--- config.mk ---
export PLATFORM = asap7
export DESIGN_NAME = decompressor_feed_ctrl
export DESIGN_NICKNAME = d
export VERILOG_FILES = /design/src/rtl/lzrw1_pkg.sv /design/src/rtl/lzrw1_cw_shifter.sv /design/src/rtl/decompressor_feed_ctrl.sv
export SDC_FILE = /design/constraint.sdc
export NUM_CORES = 1
export LEC_CHECK = 0
export BUFFER_PORTS_ARGS = -buffer_cell BUFx2_ASAP7_75t_R
export CAP_MARGIN = 20
export CELL_PAD_IN_SITES_DETAIL_PLACEMENT = 0
export CELL_PAD_IN_SITES_GLOBAL_PLACEMENT = 1
export CORE_MARGIN = 0.5
export CORE_UTILIZATION = 45
export CORNER = TC
export DETAILED_ROUTE_END_ITERATION = 16
export PLACE_DENSITY_LB_ADDON = 0.1
export SYNTH_ARGS = -nofsm -noshare
export SYNTH_HDL_FRONTEND = slang
export SYNTH_SLANG_ARGS = --single-unit
--- constraint.sdc ---
# times in ps, capacitances in fF
create_clock -name clock -period 430 [get_ports clock]
set_input_delay 43 -clock clock [delete_from_list [all_inputs] [get_ports clock]]
set_output_delay 43 -clock clock [all_outputs]
set_load 1 [all_outputs]
--- src/rtl/lzrw1_pkg.sv ---
// Shared constants and state encoding for the LZRW1 decompressor feed path.
// State codes are plain localparams; the enum mirrors them for debug visibility.
package lzrw1_pkg;

  localparam int ITEM_W       = 16;
  localparam int CW_W         = 8;
  localparam int ITEMS_PER_CW = 8;
  localparam int IDX_W        = $clog2(ITEMS_PER_CW);
  localparam int CNT_W        = 16;

  localparam logic [2:0] ST_IDLE     = 3'd0;
  localparam logic [2:0] ST_GET_CW   = 3'd1;
  localparam logic [2:0] ST_GET_ITEM = 3'd2;
  localparam logic [2:0] ST_ISSUE    = 3'd3;
  localparam logic [2:0] ST_WAIT_HI  = 3'd4;
  localparam logic [2:0] ST_WAIT_LO  = 3'd5;
  localparam logic [2:0] ST_DONE     = 3'd6;

  typedef enum logic [2:0] {
    IDLE     = ST_IDLE,
    GET_CW   = ST_GET_CW,
    GET_ITEM = ST_GET_ITEM,
    ISSUE    = ST_ISSUE,
    WAIT_HI  = ST_WAIT_HI,
    WAIT_LO  = ST_WAIT_LO,
    DONE     = ST_DONE
  } state_t;

endpackage

--- src/rtl/lzrw1_cw_shifter.sv ---
// Control-byte shifter: presents the MSB-first control bit for the current item
// together with the item index inside the group.
module lzrw1_cw_shifter
  import lzrw1_pkg::*;
(
  input  logic             clock,
  input  logic             reset_n,
  input  logic             load,
  input  logic             shift,
  input  logic [CW_W-1:0]  cw,
  output logic             cw_bit,
  output logic [IDX_W-1:0] index
);

  logic [CW_W-1:0] cw_reg;
  logic [IDX_W-1:0] idx_reg;

  // Load wins over shift; the index wraps naturally after the last item.
  always_ff @(posedge clock or negedge reset_n) begin
    if (!reset_n) begin
      cw_reg  <= '0;
      idx_reg <= '0;
    end else if (load) begin
      cw_reg  <= cw;
      idx_reg <= '0;
    end else if (shift) begin
      cw_reg  <= {cw_reg[CW_W-2:0], 1'b0};
      idx_reg <= idx_reg + 1'b1;
    end
  end

  assign cw_bit = cw_reg[CW_W-1];
  assign index  = idx_reg;

endmodule

--- src/rtl/decompressor_feed_ctrl.sv ---
// Feeds control bytes and compressed items to an LZRW1 decompressor, one item
// at a time, pacing each issue on the decompressor's busy handshake.
module decompressor_feed_ctrl
  import lzrw1_pkg::*;
#(
  parameter int MAX_ITEMS = 4096,
  parameter int BUSY_WAIT = 2
) (
  input  logic              clock,
  input  logic              reset_n,
  input  logic              start,
  input  logic [ITEM_W-1:0] in_word,
  input  logic              in_valid,
  output logic              in_ready,
  input  logic              in_last,
  output logic [ITEM_W-1:0] data_in,
  output logic              control_word_in,
  output logic              data_in_valid,
  input  logic              decompressor_busy,
  output logic              done,
  output logic              err,
  output logic [CNT_W-1:0]  items_issued
);

  localparam logic [CNT_W-1:0] MAX_CNT   = CNT_W'(MAX_ITEMS);
  localparam logic [7:0]       WAIT_LAST = 8'(BUSY_WAIT - 1);
  localparam logic [IDX_W-1:0] LAST_IDX  = IDX_W'(ITEMS_PER_CW - 1);

  logic [2:0]        state_reg, state_next;
  logic [ITEM_W-1:0] data_reg;
  logic              ctrl_reg;
  logic              last_reg;
  logic              err_reg;
  logic [CNT_W-1:0]  issued_reg;
  logic [7:0]        wait_reg;

  logic             xfer;
  logic             issue;
  logic             hi_timeout;
  logic             item_done;
  logic             cap_hit;
  logic             cw_load;
  logic             cw_bit;
  logic [IDX_W-1:0] cw_index;
  logic [2:0]       after_item;

  assign in_ready   = (state_reg == ST_GET_CW) || (state_reg == ST_GET_ITEM);
  assign xfer       = in_valid && in_ready;
  assign issue      = (state_reg == ST_ISSUE) && !decompressor_busy;
  // Busy never rose within the window: the decompressor took the item in zero cycles.
  assign hi_timeout = (state_reg == ST_WAIT_HI) && !decompressor_busy && (wait_reg == WAIT_LAST);
  assign item_done  = ((state_reg == ST_WAIT_LO) && !decompressor_busy) || hi_timeout;
  assign cap_hit    = (issued_reg == MAX_CNT);
  assign cw_load    = (state_reg == ST_GET_CW) && xfer;

  lzrw1_cw_shifter u_shifter (
    .clock   (clock),
    .reset_n (reset_n),
    .load    (cw_load),
    .shift   (item_done),
    .cw      (in_word[CW_W-1:0]),
    .cw_bit  (cw_bit),
    .index   (cw_index)
  );

  always_comb begin
    after_item = ST_GET_ITEM;
    if (last_reg || cap_hit) begin
      after_item = ST_DONE;
    end else if (cw_index == LAST_IDX) begin
      after_item = ST_GET_CW;
    end
  end

  always_comb begin
    state_next = state_reg;
    case (state_reg)
      ST_IDLE:     if (start) state_next = ST_GET_CW;
      ST_GET_CW:   if (xfer) state_next = in_last ? ST_DONE : ST_GET_ITEM;
      ST_GET_ITEM: if (xfer) state_next = ST_ISSUE;
      ST_ISSUE:    if (!decompressor_busy) state_next = ST_WAIT_HI;
      ST_WAIT_HI: begin
        if (decompressor_busy) state_next = ST_WAIT_LO;
        else if (hi_timeout)   state_next = after_item;
      end
      ST_WAIT_LO:  if (!decompressor_busy) state_next = after_item;
      ST_DONE:     state_next = ST_IDLE;
      default:     state_next = ST_IDLE;
    endcase
  end

  always_ff @(posedge clock or negedge reset_n) begin
    if (!reset_n) begin
      state_reg  <= ST_IDLE;
      data_reg   <= '0;
      ctrl_reg   <= 1'b0;
      last_reg   <= 1'b0;
      err_reg    <= 1'b0;
      issued_reg <= '0;
      wait_reg   <= '0;
    end else begin
      state_reg <= state_next;
      if ((state_reg == ST_IDLE) && start) begin
        err_reg    <= 1'b0;
        issued_reg <= '0;
      end
      if ((state_reg == ST_GET_ITEM) && xfer) begin
        data_reg <= in_word;
        ctrl_reg <= cw_bit;
        last_reg <= in_last;
      end
      if (issue) issued_reg <= issued_reg + 1'b1;
      if (item_done && !last_reg && cap_hit) err_reg <= 1'b1;
      if (state_reg != ST_WAIT_HI)    wait_reg <= '0;
      else if (!decompressor_busy)    wait_reg <= wait_reg + 1'b1;
    end
  end

  assign data_in         = data_reg;
  assign control_word_in = ctrl_reg;
  assign data_in_valid   = issue;
  assign done            = (state_reg == ST_DONE);
  assign err             = err_reg;
  assign items_issued    = issued_reg;

endmodule

## Word-level counts from Yosys, hierarchy flattened

Cells that the tools add are included.

| word-level totals | value |
|---|---|
| flip-flop bits (word level) | 57 |
| word-level logic and storage cells | 70 |

| cells by class | value |
|---|---|
| $add $sub $neg | 3 |
| equal/unequal tests | 17 |
| mux-type cells | 21 |
| reduce and logical (&&, ||, !) cells | 20 |

Operators with widths:

| kind | number |
|---|---|
| $mux W3 | 11 |
| $mux W16 | 2 |
| $mux W8 | 4 |
| $pmux W3 S6 | 1 |
| $add A16 B1 Y16 const B | 1 |
| $eq A16 B13 Y1 const B | 1 |
| $eq A3 B3 Y1 const B | 4 |
| $logic_and A1 B1 Y1 | 10 |
| $ne A2 B2 Y1 const B | 5 |
| $add A8 B1 Y8 const B | 1 |
| $eq A8 B1 Y1 const B | 1 |
| $eq A3 B2 Y1 const B | 2 |
| $ne A3 B3 Y1 const B | 2 |
| $reduce_and A6 Y1 | 1 |
| $reduce_bool A2 Y1 | 3 |
| $add A3 B1 Y3 const B | 1 |
| $eq A3 B1 Y1 const B | 1 |
| $logic_not A3 Y1 | 1 |
| $logic_or A1 B1 Y1 | 3 |
| $logic_not A1 Y1 | 2 |
| $mux W1 | 2 |
| $mux W2 | 1 |
| $ne A2 B1 Y1 const B | 1 |

## Depth between registers and ports, before layout

Gate-level depths: netlist of run 1.

| depth | value |
|---|---|
| word-level depth | 7 |
| gate-level depth with buffers | 7 |
| mapped depth without buffers | 6 |

## Hierarchy

From an unflattened synthesis of run 1, not the netlist that was laid out.

| unflattened totals | value |
|---|---|
| cells, all modules | 334 |
| area, all modules | 46.044 µm² |

Modules (own cells, without submodules):

| module | instances | cells each | area an instance (µm²) |
|---|---|---|---|
| decompressor_feed_ctrl | 1 | 276 | 37.529 |
| lzrw1_cw_shifter | 1 | 58 | 8.515 |

## Worst setup path after synthesis of run 1

No wires, ideal clock.

| path | value |
|---|---|
| path kind | reg-to-reg |
| start point | reg issued_reg[2] (netlist: items_issued[2]) |
| end point | reg issued_reg[7] (netlist: items_issued[7]) |
| setup time | 18.8 ps |
| arrival time | 297.0 ps |
| path slack | 114.2 ps |
| stages on the path, launching flop included | 7 |
| buffers on the path | 1 |
| clock period less this slack | 315.8 ps |
| cell sequence | DFFASRHQNx1 OR4x1 OR5x1 BUFx6f OR4x1 XNOR2x2 AND2x2 |

| between the ends | value |
|---|---|
| cells in the longest elaborated chain, start to end | 2 |

RTL lines:

| element | line | source |
|---|---|---|
| from (decl) | decompressor_feed_ctrl.sv:34 | `logic [CNT_W-1:0] issued_reg;` |
| from (signal assigned) | decompressor_feed_ctrl.sv:112 | `if (issue) issued_reg <= issued_reg + 1'b1;` |
| $add A16 B1 Y16 | decompressor_feed_ctrl.sv:112 |  |
| $mux W16 | decompressor_feed_ctrl.sv:112 |  |

Every way passes these cells.
A chain may end at the register's enable or synchronous reset.

## Worst setup path after layout of run 1

| path | value |
|---|---|
| start point | reg state_reg[2] |
| end point | out data_in_valid |

| between the ends | value |
|---|---|
| cells in the longest elaborated chain, start to end | 2 |

RTL lines:

| element | line | source |
|---|---|---|
| from (decl) | decompressor_feed_ctrl.sv:29 | `logic [2:0] state_reg, state_next;` |
| from (signal assigned) | decompressor_feed_ctrl.sv:102 | `state_reg <= state_next;` |
| $eq A3 B2 Y1 | decompressor_feed_ctrl.sv:49 | `assign issue = (state_reg == ST_ISSUE) && !decompressor_busy;` |
| $logic_and A1 B1 Y1 | decompressor_feed_ctrl.sv:49 |  |
| to (decl) | decompressor_feed_ctrl.sv:18 | `output logic data_in_valid,` |

Every way passes these cells.

==> results of run 1 <==
-- cells in the final DEF, fill, tap and decap left out, drive strengths merged, types with 3 or more instances in the layout --
master and instances:
OR5 5, OA21 8, XOR2 3, NAND2 20, OA211 11, AND3 20
AOI21 5, INV 56, OR3 15, OR2 5, AO21 30, OR4 9
TIEHI 57, DFFASRHQN 57, OAI21 6, AND2 18, BUF 91, AND4 4
NOR2 20, XNOR2 3
-- kinds of logic (layout without fill, tap and decap cells) --
kind of cell | after synthesis | in the layout
buffers and inverters | 70 | 147
flip-flops | 57 | 57
AND/OR/NAND/NOR | 120 | 120
other | 1 | 57
AO/OA/AOI/OAI | 68 | 68
XOR/XNOR | 6 | 6
-- layer usage --
metal / track usage / vias to the layer above / wire length (um)
M7: 0 / - / 0
M6: 0 / 0 / 0
M1: - / 1273 / -
M2: 0.199 / 1834 / 331
M5: 0.0245 / 0 / 19
M3: 0.162 / 160 / 384
M4: 0.0316 / 39 / 65
-- power groups by stage --
| stage | Combinational [mW] | Clock, mW | Sequential, mW |
|---|---|---|---|
| finish | 0.290 | 0.105 | 0.268 |
| detailed placement | 0.288 | 0 | 0.272 |
| floorplan | 0.247 | 0 | 0.253 |
| global route | 0.305 | 0.112 | 0.272 |
| global placement | 0.286 | 0 | 0.271 |
| CTS | 0.291 | 0.106 | 0.268 |
-- area by class of cell --
class / count / area share
clock buffer: 13 / 0.0228
timing repair buffer: 78 / 0.104
tap: 72 / 0.0382
clock inverter: 2 / 0.00265
multi-input combinational: 194 / 0.351
tie: 57 / 0.0454
inverter: 54 / 0.0430
sequential: 57 / 0.393
-- how the worst max path moves through the flow --
stage,start,endpoint,depth (start not counted)
6_report,state_reg[2],data_in_valid,4
5_1_grt,state_reg[2],data_in_valid,4
4_1_cts,state_reg[2],data_in_valid,4
3_5_place_dp,state_reg[2],items_issued[7],5
3_3_place_gp,state_reg[2],items_issued[7],5
2_1_floorplan,items_issued[2],items_issued[7],6
-- stage by stage --
step	hold WS (ps)	cells	utilization	power, mW	worst slack [ps]
6_report	7.70	527	0.572	0.662	69.6
4_1_cts	0.134	524	0.570	0.665	69.4
3_3_place_gp	68.0	495	0.545	0.557	95.5
2_1_floorplan	21.8	378	-	0.500	114
3_5_place_dp	68.1	495	0.545	0.560	89.8
5_1_grt	7.25	527	0.572	0.690	50.7
-- critical path, stage by stage (launching register included) --
cell	delay, ps
DFFASRHQNx1	93
INVx1	45
OR4x1	56
INVx1	33
BUFx2	29
-- what timing repair did --
| item | CTS | global route |
|---|---|---|
| hold endpoints to repair | 14 | 3 |
| endpoints found under the setup margin | 0 | 0 |
| setup buffers | 0 | 0 |
| hold buffers | 14 | 3 |
==> impl_metrics.yaml, run 1 <==
logic_synthesis:
  synthCells: 322
  synth_comb_area_leader: "simple AND/OR/NAND/NOR gates"
  synth_ff_type: "DFFASRHQNx1"
  synth-seq-area-share: 0.485
  yosys.area_share.xor_xnor: 0.0216
  syn-mean-instance-area_sq_um: 0.138
  synth.top_cell.area_share: 0.485
  synth.ff_latch_count: 57
  synth_area_leaders: "DFFASRHQNx1, AO21x1, INVx1, AND3x1, NAND2x1"
  netlist_area_sq_um: 44.5
  synth_top_cell_by_area: "DFFASRHQNx1"
  synth-simple-area-share: 0.248
  synthesis.yosys.warnings: 1
  synth_fa_ha_area_frac: 0
  synthDistinctLibCells: 31
  yosys-top-cells-count: "DFFASRHQNx1, INVx1, AO21x1"
  post-synth-top-count-cell: "DFFASRHQNx1"
  synth_compound_area_frac: 0.163
  async_reset_ff_frac: 1.00
power:
  combinationalPowerShare: 0.438
  p_clk_frac: 0.158
  pwr-share-seq: 0.404
  power_density_mw_per_mm2: 12000
  swShare: 0.366
  power_leakage_nw: 36.6
  switchingPower_mw: 0.243
  intPower_mw: 0.420
  peakVddDrop_mv: 3.34
floorplanning:
  die_y_um: 10.9
  io_pins: 59
  die_x_um: 10.9
  dieArea_sq_um: 120
  start_util: 0.464
  row_count: 36
  core_sq_um: 96.1
sta:
  drv_slew: 0
  relSlewSlack: 0.476
  rsz0062_at_grt: "no"
  setup_viol: 0
  fin_crit_ps: 360
  hold_viol_final: 0
  skew_ps: 5.33
  worstMarginPinSlew_ps: 168
  setup_total_negative_slack_ps: 0
  timing.fmax_ghz: 2.77
  fin_crit_sh: 0.838
placed_design:
  routabilityCongestion: 0.514
  dpl.hpwl_um: 554
  placed_area_sq_um: 52.3
  io_buffers: 58
detailed_routing:
  vias_per_cell: 6.27
  routedWlPerCell_um: 1.52
  drcViolationCount: 0
  drt_pass1_iterations: 2
  drt_wl_total_um: 801
  vias: 3306
  drtIter0Drc: 140
  ant_nets: 0
global_routing:
  grt_pass1_vias: 3021
  grt-ovfl-total: 0
  grt_pass1_wl_mm: 1.33
  grt_use_total: 0.0847
  grt_start_max_net_pins: 39
worst_setup_path:
  reg2reg_from: "state_reg[2]"
  start_kind: "flop"
  r2r_end: "items_issued[7]"
  reg2reg_setup_slack_ps: 85
  rr_worst_depth: 5
  worstPathRequired_ps: 387
  critPathKind: "reg -> out"
  worstPathMaxFanout: 12
  endpoint_kind: "output pin"
  cp.arrival_ps: 317
min_path:
  worst_hold_path_type: "in -> async"
finish:
  n_fill_cell: 564
  syn2layout_area_growth_pct: 23.4
  diodes: 0
  drive_gt1_frac: 0.319
  multiInputGateArea_sq_um: 19.3
  final_area_sq_um: 55.0
  register_area_sq_um: 21.6
  nNetsFinal: 473
cts:
  cts_buffer_depth: 2
  htree_levels: 3
  clkLatencyLatePin_ps: 62
  cts_root_buffer: "BUFx2"
  clkSlewWorstSetupHoldPaths_ps: 30
  cts_sinks: 57
  cts_tree: "done"
  numCtsBuffers: 9
  cts_resized: 0
run:
  cap_violations: 0
outcome:
  outcome: "complete, no violations"
(Power assumes the default switching activity.)
==> inputs of run 2 (changes only) <==
--- a/config.mk
+++ b/config.mk
@@ -5,12 +5,13 @@
 export SDC_FILE = /design/constraint.sdc
 export NUM_CORES = 1
 export LEC_CHECK = 0
+export ABC_AREA = 1
 export BUFFER_PORTS_ARGS = -buffer_cell BUFx2_ASAP7_75t_R
 export CAP_MARGIN = 20
 export CELL_PAD_IN_SITES_DETAIL_PLACEMENT = 0
 export CELL_PAD_IN_SITES_GLOBAL_PLACEMENT = 1
 export CORE_MARGIN = 0.5
-export CORE_UTILIZATION = 45
+export CORE_UTILIZATION = 41
 export CORNER = TC
 export DETAILED_ROUTE_END_ITERATION = 16
 export PLACE_DENSITY_LB_ADDON = 0.1
==> constraint.sdc (replaced) <==
# times in ps, capacitances in fF
create_clock -name clock -period 290 [get_ports clock]
set_input_delay 29 -clock clock [delete_from_list [all_inputs] [get_ports clock]]
set_output_delay 29 -clock clock [all_outputs]
set_load 1 [all_outputs]
==> run 2 against run 1 <==
Flip-flop and latch count did not move. Clock-buffer cell count is 1 higher. Clock skew is 1.7 ps lower. Hold slack worse by 5.7 ps. Synthesized area up 6.8%. Sequential share of layout area is 3.9 points lower. Total power is 56% higher. Worst setup slack got worse by 60 ps. Register-to-register slack lost 71 ps. Critical path depth up 2. Critical endpoint unchanged.
==> impl_metrics.yaml, run 2 <==
cts:
  clkLatencyLatePin_ps: 61
  numCtsBuffers: 9
  htree_levels: 3
  cts_tree: "done"
  cts_buffer_depth: 2
  clkSlewWorstSetupHoldPaths_ps: 20
  cts_root_buffer: "BUFx4"
  cts_sinks: 57
power:
  pwr-share-seq: 0.320
  swShare: 0.388
  intPower_mw: 0.634
  power_density_mw_per_mm2: 17000
  combinationalPowerShare: 0.492
  power_leakage_nw: 44.7
  switchingPower_mw: 0.402
  p_clk_frac: 0.189
  peakVddDrop_mv: 5.83
  total_power_mw: 1.04
worst_setup_path:
  r2r_end: "items_issued[14]"
  cp.arrival_ps: 251
  start_kind: "flop"
  critPathKind: "reg -> out"
  cp_slowest_stage_delay_ps: 64
  reg2reg_setup_slack_ps: 14
  path_buf_inv: 4
  rr_worst_depth: 10
  endpoint_kind: "output pin"
  worstPathRequired_ps: 261
  worstPathCellList: "BUFx3, INVx4, AND3x2, NAND2x2, INVx4, BUFx2"
  reg2reg_from: "state_reg[0]"
  path_delay_family: "buffers and inverters"
  slowest_stage: "DFFASRHQNx1"
  cpMostUsedCell: "INVx4"
  worstPathMaxFanout: 5
floorplanning:
  die_x_um: 11.8
  die_y_um: 11.8
  core_sq_um: 113
  start_util: 0.423
  dieArea_sq_um: 139
  row_count: 39
  io_pins: 59
detailed_routing:
  topRoutingLayerUsed: "M5"
  vias: 3507
  m3_length_um: 424
  drt_pass1_iterations: 3
  wl_m2_um: 385
  drcViolationCount: 0
  vias_per_cell: 5.91
  drt_wl_total_um: 904
  ant_nets: 0
  drtIter0Drc: 51
  wl_m4_um: 58
  routedWlPerCell_um: 1.52
logic_synthesis:
  synth_area_leaders: "DFFASRHQNx1, NOR2x1, AO21x1, NAND2x1, AND3x1"
  synth.top_cell.area_share: 0.454
  netlist_area_sq_um: 47.6
  synth-seq-area-share: 0.454
  post-synth-top-count-cell: "INVx1"
  synth.ff_latch_count: 57
  synthesis.yosys.warnings: 1
  synthCells: 358
  async_reset_ff_frac: 1.00
  synthDistinctLibCells: 31
  syn-mean-instance-area_sq_um: 0.133
  yosys-top-cells-count: "INVx1, DFFASRHQNx1, NOR2x1"
  synth_ff_type: "DFFASRHQNx1"
  synth_top_cell_by_area: "DFFASRHQNx1"
sta:
  drv_slew: 0
  worstMarginPinSlew_ps: 103
  whs_ps: 1.95
  fin_crit_ps: 280
  setup_total_negative_slack_ps: 0
  fin_crit_sh: 0.967
  hold_viol_final: 0
  setup_viol: 0
  skew_ps: 3.67
  timing.fmax_ghz: 3.57
  relSlewSlack: 0.679
placed_design:
  placed_area_sq_um: 57.2
  dpl.hpwl_um: 669
  routabilityCongestion: 0.526
  dp_cells: 555
  io_buffers: 58
global_routing:
  grt-ovfl-total: 0
  grt_start_max_net_pins: 34
  grt_pass1_vias: 3369
  grt_pass1_wl_mm: 1.52
  grt_use_total: 0.0869
run:
  cap_violations: 0
outcome:
  outcome: "complete, no violations"
finish:
  final_area_sq_um: 61.0
  syn2layout_area_growth_pct: 28.3
  diodes: 0
  drive_gt1_frac: 0.268
  nNetsFinal: 533
  most-common-layout-cells: "BUFx2, INVx1, DFFASRHQNx1, TIEHIx1, NOR2x1"
  final_cells: 593
  layout_commonest_cell: "BUFx2"
min_path:
  worst_hold_path_type: "in -> reg"
  min_from: "in_word[2]"
  min_path_cells: 3
  hold_end: "data_in[2]"
-- run 2: changes by cell type in the layout (fill, tap and decap cells not counted), sizes merged, moves of 10 or more --
cell,delta
AND2,-11
AND3,+12
AO21,+13
AOI21,+10
BUF,+19
INV,+10
NAND2,+16
NOR2,+27
OA211,-11
OAI21,+11
-- run 2: how the worst max path moves through the flow --
stage	cells after the start	to	slack, ps	startpoint
6_report	6	data_in_valid	10	state_reg[0]
5_1_grt	6	data_in_valid	-0.3	state_reg[0]
4_1_cts	6	in_ready	0.5	state_reg[0]
3_5_place_dp	8	u_shifter.cw_reg[5]	16	state_reg[0]
3_3_place_gp	7	state_reg[0]	19	state_reg[0]
2_1_floorplan	8	u_shifter.cw_reg[6]	13	state_reg[0]
-- run 2: power groups by stage --
stage          clock network [mW]  logic (mW)  registers, mW
6_report                    0.195       0.509          0.331
5_1_grt                     0.207       0.538          0.335
4_1_cts                     0.200       0.504          0.331
3_5_place_dp                    0       0.471          0.341
3_3_place_gp                    0       0.468          0.341
2_1_floorplan                   0       0.354          0.339
-- run 2: worst min-delay path, cell delays in order --
cell and delay, ps:
BUFx2 16, AND3x1 16, AO21x1 17
-- run 2: cell type report --
cell class,count,area [sq um]
flip-flops and latches,57,21.6
well taps,78,2.27
clock buffers,14,1.75
multi-input cells,225,22.2
clock inverters,1,0.0729
fillers,668,51.6
inverters,65,3.08
repair buffers,96,7.58
tie cells,57,2.49
-- run 2: routing by layer --
layer	GRT usage	up-vias
M7	0	-
M6	0	0
M5	0.0375	0
M4	0.0208	51
M3	0.160	160
M2	0.213	1909
M1	-	1387
-- run 2: through the flow --
step           setup slack (ps)  utilization
2_1_floorplan              12.7            -
3_3_place_gp               18.9        0.508
3_5_place_dp               15.9        0.508
4_1_cts                   0.544        0.539
5_1_grt                  -0.310        0.542
6_report                   9.65        0.542
-- run 2: what timing repair did --
item | 4_1_cts | 5_1_grt
pin swaps | 2 | 2
setup buffers | 8 | 2
endpoints found under the setup margin | 2 | 3
hold endpoints to repair | 34 | 1
resized for setup | 4 | 2
hold buffers | 13 | 1
-- run 2: cells by family after synthesis --
kind of cell           count (synthesis)  share of synthesized area
AO/OA/AOI/OAI                         81                      0.176
XOR/XNOR                               1                    0.00337
buffers and inverters                 75                     0.0815
flip-flops                            57                      0.454
other                                  1                   0.000919
AND/OR/NAND/NOR                      143                      0.284
